### src/rtl/regfile_dump.sv
// regfile_dump
//   Walks register-file indices 0..NREGS-1 through one read port. Each value
//   is captured and offered on a valid/ready stream. A running XOR checksum
//   of the accepted values is kept, and done pulses after the last beat.
//
// Ports
//   clk        clock, all state changes on posedge
//   rst        synchronous active-high reset
//   start      begin a dump (only looked at in IDLE)
//   abort      cancel an in-progress dump, no done pulse
//   rd_addr    register-file read address (registered)
//   rd_data    combinational register-file read data for rd_addr
//   out_valid  out_idx/out_data valid
//   out_ready  consumer accept
//   out_idx    index of presented register
//   out_data   captured register value
//   busy       high in READ, SEND, DONE
//   done       one-cycle pulse after the last register is accepted
//   checksum   XOR of accepted values of the current/most recent dump
module regfile_dump #(
    parameter int NREGS = 32,
    parameter int AW    = 5,
    parameter int DW    = 32
) (
    input  logic          clk,
    input  logic          rst,
    input  logic          start,
    input  logic          abort,
    output logic [AW-1:0] rd_addr,
    input  logic [DW-1:0] rd_data,
    output logic          out_valid,
    input  logic          out_ready,
    output logic [AW-1:0] out_idx,
    output logic [DW-1:0] out_data,
    output logic          busy,
    output logic          done,
    output logic [DW-1:0] checksum
);

    typedef enum logic [1:0] {IDLE, READ, SEND, DONE} state_t;

    localparam logic [AW-1:0] LAST = AW'(NREGS - 1);

    state_t        state;
    logic [AW-1:0] idx;

    // The index register doubles as the read address: it only moves on a
    // SEND handshake, so it is already stable for the whole READ cycle.
    assign rd_addr = idx;
    assign busy    = (state != IDLE);
    assign done    = (state == DONE);

    always_ff @(posedge clk) begin
        if (rst) begin
            state     <= IDLE;
            idx       <= '0;
            out_idx   <= '0;
            out_data  <= '0;
            out_valid <= 1'b0;
            checksum  <= '0;
        end else begin
            case (state)
                IDLE: begin
                    // start beats abort here; abort alone is a no-op
                    if (start) begin
                        idx      <= '0;
                        checksum <= '0;
                        state    <= READ;
                    end
                end
                READ: begin
                    if (abort) begin
                        state <= IDLE;
                    end else begin
                        out_data  <= rd_data;
                        out_idx   <= idx;
                        out_valid <= 1'b1;
                        state     <= SEND;
                    end
                end
                SEND: begin
                    // abort wins over a simultaneous handshake; that beat
                    // never reaches the checksum
                    if (abort) begin
                        out_valid <= 1'b0;
                        state     <= IDLE;
                    end else if (out_ready) begin
                        checksum  <= checksum ^ out_data;
                        out_valid <= 1'b0;
                        if (idx == LAST) begin
                            state <= DONE;
                        end else begin
                            idx   <= idx + AW'(1);
                            state <= READ;
                        end
                    end
                end
                DONE: begin
                    state <= IDLE;
                end
                default: state <= IDLE;
            endcase
        end
    end

endmodule
### config.mk
export PLATFORM = asap7
export DESIGN_NAME = regfile_dump
export DESIGN_NICKNAME = d
export VERILOG_FILES = /design/src/rtl/regfile_dump.sv
export SDC_FILE = /design/constraint.sdc
export NUM_CORES = 1
export LEC_CHECK = 0
export ABC_CLOCK_PERIOD_IN_PS = 460
export BUFFER_PORTS_ARGS = -buffer_cell BUFx2_ASAP7_75t_R
export CORE_MARGIN = 1
export CORE_UTILIZATION = 56
export CORNER = WC
export DETAILED_ROUTE_END_ITERATION = 12
export GPL_TIMING_DRIVEN = 1
export PLACE_DENSITY = 0.92
export SYNTH_ARGS = -nofsm -noshare
export SYNTH_HDL_FRONTEND = slang
export SYNTH_SLANG_ARGS = --single-unit
### constraint.sdc
# times in ps, capacitances in fF
create_clock -name clk -period 460 [get_ports clk]
set_input_delay 69 -clock clk [delete_from_list [all_inputs] [get_ports clk]]
set_output_delay 69 -clock clk [all_outputs]
set_load 1 [all_outputs]
# == Yosys cells after proc, flatten, opt, wreduce, memory -nomap -nowiden ==
# Index checks and enable logic that the tools add are counted.
# word_totals
ff_bits,77
in_bits,37
out_inout_bits,77
word_cells,47
# op_classes
add_sub_neg,1
eq_ne,10
mux,19
bitwise,2
n_reduce_logical,9
# ops
op,count
$mux 32,3
$pmux 32 s2,1
$xor 32x32->32,1
$mux 5,4
$mux 2,5
$ne 2x2->1 const B,5
$pmux 5 s2,1
$pmux 2 s4,1
$reduce_bool 2->1,3
$add 5x1->5 const B,1
$eq 5x5->1 const B,1
$reduce_and 5->1,1
$eq 2x2->1 const B,2
$reduce_and 2->1,2
$reduce_and 4->1,1
$mux 1,3
$ne 3x3->1 const B,1
$reduce_and 3->1,1
$eq 2x1->1 const B,1
$logic_not 2->1,1
$pmux 1 s2,1
$not 1->1,1

# == Longest topological paths before layout ==
# Gate-level depths: netlist of run 1.
# depth
depth_word,5
depth_mapped,7
ltp_nobuf,4

# == Worst setup path before layout of run 1 ==
# OpenSTA, ideal clock, no wires.
# synth_path
kind,register -> register
start,reg state[1]
end,reg out_data[30]
setup_ps,7.9
arrival_time_ps,347.3
required_time_ps,452.1
path_slack_ps,104.8
path_stages_with_launch,8
path_buffers,3
synth_period_minus_slack_ps,355.2
path_cell_list,DFFHQNx1 > BUFx12f > INVx5 > OR3x2 > BUFx6f > OR2x2 > OA211x2 > BUFx6f
# synth_via
elab_chain_cells,2
# synth_rtl
element,line,source
"start, declared",44,state_t state;
"start signal, assigned",55,state <= IDLE;
"start signal, assigned",68,state <= READ;
"start signal, assigned",73,state <= IDLE;
$eq 2x1->1,62,case (state)
$reduce_and 2->1 (no line),n/a,
"end signal, assigned",75,out_data <= rd_data;
"end, declared",34,"output logic [DW-1:0] out_data,"
# Every way passes these cells.
# A chain may end at the register's enable or synchronous reset.

# == Worst setup path after layout of run 1 ==
# layout_path
start,reg state[0]
end,reg checksum[26]
# layout_via
elab_chain_cells,3
elab_cells_between_ends,8
cone_classes,eq/ne: 4; mux: 1; reduce/logical: 3
# layout_rtl
element,line,source
$eq 2x2->1 or $logic_not 2->1 (tied branches),62,
$ne 2x2->1 (no line) or $reduce_bool 2->1 (tied branches),n/a,
$reduce_and 4->1 (no line),n/a,
"end signal, assigned",88,checksum <= checksum ^ out_data;
"end, declared",37,output logic [DW-1:0] checksum
# Several ways; a longest one is shown, not always the timed one.

==> results.cfg, run 1 <==
[run_status]
outcome = finished clean

[clocking]
cts_max_path_buffers = 2
cts_buffers = 9
clk_pin_slew_ps = 42
postCtsSetupBuffers = 0
cts_resized = 0
cts_tree = built
clockRootBuffer = BUFx4
cts_max_level = 3
cts_hold_buffers = 0
clk_latency_ps = 96
clock_sinks = 77

[synthesis]
async_flop_share = 0
synth.cell_area_um2 = 65.8
syn_inst = 447
ys_warn_count = 1
synth_cell_type_count = 32
synth_top_flop_cell = DFFHQNx1
avgSynthCellArea_um2 = 0.147
synth-seq-cells = 77
synthesis.nets = 484
ys_seq_area_frac = 0.341

[floorplanning]
rows = 39
io_pins = 114
start_util = 0.579
die_h_um = 12.8
die_area_um2 = 165
fp.dieW_um = 12.8
core-area_um2 = 114

[setup_path]
cp.arrival_ps = 493
reg2reg_setup_slack_ps = 41
r2r_end = checksum[26]
r2r-start = state[0]
required_ps = 533
worstRegToRegCells = 4
critPathCaptureType = flop
cp-start-kind = flop
crit_type = flop to flop
worstPathMaxFanout = 32

[timing]
setup_viol = 0
final.min_clock_period_ps = 419
rsz0062_at_grt = false
fin_skew_ps = 7.06
tightest_slew_ps = 186
maxSlewViolCount = 0
hold_violations = 0
fin_setup_tns_ps = 0
slew_headroom = 0.419
timing.final.crit_share = 0.911
max_freq_ghz = 2.39

[route]
drt_wl_total_um = 1280
vias = 4249
wl_m3_um = 636
final_antenna_net_count = 0
route.m4.wl_um = 126
m2Wirelength_um = 458
drtIter0Drc = 88
drcViolationCount = 0
via_per_inst = 7.14
first_pass_iters = 4
wl_per_cell_um = 2.16

[cells_and_area]
stdcell_area_um2 = 70.8
antenna_cells = 0
n_fill_cell = 503
drive_gt1_frac = 0.584
synthToLayoutAreaGrowth_pct = 7.55
nets = 549

[min_path]
worstHoldStart = start
worstHoldEndpoint = rd_addr[4]
hold_path_class = input pin to flop
min_delay_path_depth = 3

[place]
dpl-instance-area_um2 = 68.6
io_buffers = 113
place.gp.congestion = 0.546
dp_hpwl_um = 923

[global_route]
grt_pass1_wl_um = 2050
grt-ovfl-total = 0
grtUsageTotal = 0.0967
grt_max_degree = 38
grt_pass1_vias = 4256

[power]
p_leak_nw = 904
ir_worst_vdd_mv = 4.77
p_per_area_mw_per_mm2 = 4810

[flow_run]
cap_viol_max_count = 0
## worst max-delay path, cell delays in order, from the launching register on
cell and delay (ps):
DFFHQNx3 143, NAND2x2 30, OR2x2 39, AND2x2 97, AND3x2 76
## flip-flops by register name, summed over array words and instances, names as in the netlist
signal	cells
out_data	32
checksum	32
rd_addr	5
out_valid	1
state	2
out_idx	5
## layout by cell type, fill, tap and decap left out, types with 2 or more instances in the layout
master,count
BUFx2,117
INVx1,78
DFFHQNx1,76
OA211x2,38
OR2x2,34
AO31x2,34
AO211x2,33
AND3x1,32
BUFx4,9
NOR2x1,6
AND2x2,6
AND3x2,5
NAND2x1,5
BUFx6f,5
AO21x1,4
BUFx3,4
OR4x1,3
INVx3,3
INVx2,2
INVx5,2
AND5x1,2
AO221x1,2
AO32x1,2
OA21x2,2
BUFx24,2
## per-stage QoR
| step | worst slack (ps) | utilization | hold slack, ps | instances | power [mW] |
|---|---|---|---|---|---|
| floorplan | 105 | - | 87.5 | 447 | 0.218 |
| global placement | 52.4 | 0.603 | 98.8 | 579 | 0.219 |
| detailed placement | 47.6 | 0.603 | 101 | 579 | 0.220 |
| CTS | 44.1 | 0.623 | 20.8 | 595 | 0.341 |
| global route | 25.4 | 0.623 | 18.2 | 595 | 0.349 |
| finish | 40.7 | 0.623 | 23.1 | 595 | 0.340 |
## report_power, final
part           switching [mW]  total, mW  internal, mW  leakage [nW]
combinational          0.0245     0.0468        0.0216           663
sequential            0.00392      0.167         0.163           200
clock                  0.0601      0.126        0.0662          41.7
total                  0.0885      0.340         0.251           904
## cell type report
cell class / count / area, µm² / area share
clock buffer: 11 / 1.79 / 0.0253
clock inverter: 5 / 0.437 / 0.00618
inverter: 81 / 3.63 / 0.0513
multi-input combinational: 216 / 30.5 / 0.430
sequential: 77 / 22.5 / 0.318
tap: 78 / 2.27 / 0.0321
timing repair buffer: 127 / 9.72 / 0.137
## kinds of logic (layout without fill, tap and decap cells)
group	count (synthesis)	count (layout)	share of synthesized area
buffers and inverters	154	224	0.196
and+or+nand+nor	98	98	0.135
AOI/OAI and AO/OA	118	118	0.327
DFF	77	77	0.341
## synth_stat cells (3+ instances only)
library cell / instances / share of area
OR2x2: 34 / 0.045
BUFx6f: 40 / 0.089
BUFx2: 22 / 0.024
BUFx12f: 5 / 0.020
AO211x2: 33 / 0.12
OA211x2: 38 / 0.067
AND3x2: 5 / 0.0078
AO21x1: 4 / 0.0053
AND3x1: 32 / 0.043
INVx1: 79 / 0.052
OR4x1: 3 / 0.0047
BUFx3: 5 / 0.0066
AND2x2: 6 / 0.0080
AO31x2: 34 / 0.12
NOR2x1: 6 / 0.0080
NAND2x1: 5 / 0.0066
DFFHQNx1: 77 / 0.34
## metal layers
metal / up-vias / part of all wire / GRT usage
M7: - / 0 / 0
M6: 0 / 0 / 0
M5: 0 / 0.048 / 0.0349
M4: 82 / 0.098 / 0.0384
M3: 290 / 0.50 / 0.200
M2: 2270 / 0.36 / 0.198
M1: 1607 / - / -
## worst max path at each step
stage | slack (ps) | start | endpoint | cells past startpoint
CTS | 44 | state[1] | checksum[17] | 5
floorplan | 105 | state[1] | out_data[30] | 7
finish | 41 | state[0] | checksum[26] | 4
detailed placement | 48 | state[1] | rd_addr[1] | 5
global placement | 52 | state[0] | checksum[31] | 4
global route | 25 | state[0] | checksum[26] | 4
(Power assumes the default switching activity.)
==> run 2, diff against run 1 <==
Settings changed: ABC_CLOCK_PERIOD_IN_PS 460 to 370, CORE_UTILIZATION 56 to 50, HOLD_SLACK_MARGIN set to 2.0, PLACE_DENSITY 0.92 to 0.87.
Clock period 460 ps to 370 ps, I/O delays scaled along.
==> results.cfg, run 2 (same netlist as run 1, synthesis figures left out) <==
[run_status]
outcome = finished with violations
violations = setup timing

[setup_path]
worstPathMaxFanout = 8
reg2reg_setup_slack_ps = -13
cp.arrival_ps = 477
r2r_end = rd_addr[3]
critPathCaptureType = flop
r2r-start = state[1]
crit_type = flop to flop
required_ps = 464
cp-start-kind = flop
worstRegToRegCells = 5

[clocking]
clk_latency_ps = 95
cts_hold_buffers = 0
clk_pin_slew_ps = 39
cts_max_level = 3
cts_tree = built
clockRootBuffer = BUFx4
cts_max_path_buffers = 2
cts_buffers = 9
clock_sinks = 77

[timing]
slew_headroom = 0.586
rsz0062_at_grt = true
tightest_slew_ps = 132
final.min_clock_period_ps = 383
fin_ws_ps = -13.1
max_freq_ghz = 2.61
maxSlewViolCount = 0
timing.final.crit_share = 1.04
hold_violations = 0
fin_skew_ps = 6.43
setup_viol = 16

[floorplanning]
fp.dieW_um = 13.5
die_h_um = 13.5
start_util = 0.507
rows = 42
die_area_um2 = 182
io_pins = 114
core-area_um2 = 130

[cells_and_area]
reg_top3 = checksum: 32 flops, out_data: 32 flops
stdcell_area_um2 = 74.9
drive_gt1_frac = 0.608
multi_input_area_um2 = 30.8
antenna_cells = 0
postLayoutCoreUtil = 0.577
mostFrequentLayoutCells = BUFx2, INVx1, DFFHQNx1
synthToLayoutAreaGrowth_pct = 13.8
ff_latch_area_um2 = 22.5
nets = 575
n_fill_cell = 591
final_common_cell = BUFx2

[route]
drtIter0Drc = 72
wl_per_cell_um = 2.15
drcViolationCount = 0
first_pass_iters = 3
vias = 4290
final_antenna_net_count = 0
via_per_inst = 6.84
drt_wl_total_um = 1350

[flow_run]
cap_viol_max_count = 0

[place]
dp_hpwl_um = 970
dpl-instance-area_um2 = 70.4
place.gp.congestion = 0.528
io_buffers = 113

[global_route]
grt_max_degree = 35
grt-ovfl-total = 0
grt_pass1_vias = 4292
grt_pass1_wl_um = 2090
grtUsageTotal = 0.0923

[min_path]
hold_path_class = input pin to flop
worstHoldEndpoint = rd_addr[0]
min_delay_path_depth = 3
worstHoldStart = rst

[power]
ir_worst_vdd_mv = 2.74
p_per_area_mw_per_mm2 = 5550
p_leak_nw = 1010
[run 2: worst max-delay path by stage]
| stage | from | end |
|---|---|---|
| floorplan | state[1] | out_data[30] |
| global placement | state[1] | checksum[17] |
| detailed placement | state[1] | rd_addr[3] |
| CTS | state[0] | rd_addr[3] |
| global route | state[0] | rd_addr[3] |
| finish | state[1] | rd_addr[3] |
[run 2: critical path, cell delays in order (launching register included)]
cell and delay (ps):
DFFHQNx1 107, BUFx6f 48, OR4x2 91, BUFx6f 44, AO221x1 46, AO32x1 47
[run 2: power breakdown]
group	internal [mW]	switching, mW	total, mW
sequential	0.203	0.00437	0.207
clock	0.0705	0.0696	0.140
combinational	0.0339	0.0331	0.0678
total	0.307	0.107	0.415
[run 2: layout make-up]
type	instances	area share
clock buffer	13	0.0228
tap	84	0.0327
multi-input combinational	216	0.411
inverter	81	0.0487
timing repair buffer	153	0.181
sequential	77	0.300
clock inverter	3	0.00370
[run 2: what timing repair did]
item	CTS	global route
gates cloned	3	1
setup endpoints to repair	4	72
setup buffers	7	2
resized for setup	14	17
pin swaps	3	9
[run 2: per-stage QoR]
step	power [mW]	setup slack (ps)	hold slack, ps	std cells	TNS, ps
4_1_cts	0.414	-10.2	10.1	624	-121
6_report	0.415	-13.1	12.9	627	-43.7
3_3_place_gp	0.276	6.73	109	598	0
3_5_place_dp	0.277	2.25	109	598	0
5_1_grt	0.427	-17.9	5.74	627	-370
2_1_floorplan	0.271	14.8	75.9	447	0
[run 2: routing by layer]
metal,global-route usage,wire length (µm)
M5,0.0436,75
M2,0.190,477
M6,0,0
M3,0.188,650
M7,0,0
M4,0.0307,146
==> run 3, diff against run 2 <==
Settings changed: CORE_ASPECT_RATIO set to 1.25, RECOVER_POWER set to 50.
==> results.cfg, run 3 (same netlist as run 1, synthesis figures left out) <==
[route]
vias = 4290
drcViolationCount = 0
final_antenna_net_count = 0
drt_wl_total_um = 1340
via_per_inst = 6.77
wl_per_cell_um = 2.11
drtIter0Drc = 80
first_pass_iters = 3

[clocking]
cts_max_level = 3
clk_pin_slew_ps = 33
cts_hold_buffers = 0
cts_buffers = 9
cts_tree = built
clk_latency_ps = 90
cts_max_path_buffers = 2
clock_sinks = 77
clockRootBuffer = BUFx4

[global_route]
grt-ovfl-total = 0
grt_max_degree = 25
grt_pass1_wl_um = 2120
grt_pass1_vias = 4326
grtUsageTotal = 0.0897

[timing]
slew_headroom = 0.428
max_freq_ghz = 2.75
fin_skew_ps = 5.52
rsz0062_at_grt = true
maxSlewViolCount = 0
final.min_clock_period_ps = 364
setup_viol = 0
hold_ws_ps = 19.7
hold_violations = 0
tightest_slew_ps = 183
timing.final.crit_share = 0.984

[cells_and_area]
antenna_cells = 0
synthToLayoutAreaGrowth_pct = 10.9
postLayoutCoreUtil = 0.564
reg_top3 = checksum: 32 flops, out_data: 32 flops
nets = 574
final_common_cell = BUFx2
stdcell_area_um2 = 73.0
mostFrequentLayoutCells = BUFx2, INVx1, DFFHQNx1
n_fill_cell = 608
drive_gt1_frac = 0.602

[floorplanning]
start_util = 0.508
die_area_um2 = 182
rows = 47
core-area_um2 = 130
fp.dieW_um = 12.3
io_pins = 114
die_h_um = 14.8

[place]
place.gp.congestion = 0.546
dpl-instance-area_um2 = 70.5
io_buffers = 113
dp_hpwl_um = 1010

[power]
p_leak_nw = 943
ir_worst_vdd_mv = 2.53
power_mw = 0.382
p_per_area_mw_per_mm2 = 5230

[setup_path]
cp-start-kind = flop
required_ps = 315
cp.arrival_ps = 309
critPathCaptureType = output pin
worstRegToRegCells = 5
r2r-start = state[0]
worstPathMaxFanout = 6
crit_type = flop to output pin
startpoint = state[0]

[min_path]
hold_path_class = input pin to flop
min_delay_path_depth = 3
worstHoldStart = rst

[run_status]
outcome = finished clean

[flow_run]
cap_viol_max_count = 0
[run 3: cell types whose count changed in the layout (fill, tap and decap cells not counted), moves of 2 or more]
cell,previous run,this run
BUFx6f,18,11
INVx5,3,1
BUFx12f,5,1
BUFx2,123,132
BUFx3,5,9
[run 3: per-stage QoR]
stage	TNS (ps)	worst slack, ps	cells
CTS	0	0.0667	628
finish	0	5.92	634
global route	-14.8	-6.22	634
global placement	0	8.33	611
floorplan	0	14.8	447
detailed placement	0	1.14	611
[run 3: per-layer routing]
| layer | vias to the layer above | global-route usage | wire [µm] |
|---|---|---|---|
| M1 | 1655 | - | - |
| M2 | 2285 | 0.179 | 469 |
| M3 | 276 | 0.194 | 693 |
| M4 | 74 | 0.0262 | 112 |
| M5 | 0 | 0.0334 | 64 |
| M6 | 0 | 0 | 0 |
| M7 | - | 0 | 0 |
[run 3: layout make-up]
class / instances / area, µm² / share of cell area
clock buffers: 13 / 1.34 / 0.0184
clock inverters: 1 / 0.0729 / 0.000998
well taps: 94 / 2.74 / 0.0375
flip-flops and latches: 77 / 22.5 / 0.308
repair buffers: 152 / 12.2 / 0.167
multi-input cells: 216 / 30.5 / 0.418
inverters: 81 / 3.63 / 0.0497
[run 3: timing repair]
action	4_1_cts	5_1_grt
resized for setup	4	5
pin swaps	0	1
endpoints found under the setup margin	6	30
setup buffers	3	6
[run 3: worst paths after layout]
| check | endpoint | slack (ps) |
|---|---|---|
| max | done | 6 |
| min | rd_addr[0] | 20 |
| max reg2reg | checksum[5] | 7 |
| min reg2reg | checksum[21] | 109 |
[run 3: worst max-delay path, stage by stage (launching register included)]
cell and delay (ps):
DFFHQNx3 133, BUFx6f 43, NOR2x1 15, BUFx3 27
[run 3: power breakdown]
group / total, mW / internal (mW) / switching [mW]
sequential: 0.208 / 0.203 / 0.00449
combinational: 0.0631 / 0.0303 / 0.0320
clock: 0.111 / 0.0487 / 0.0622
total: 0.382 / 0.282 / 0.0987
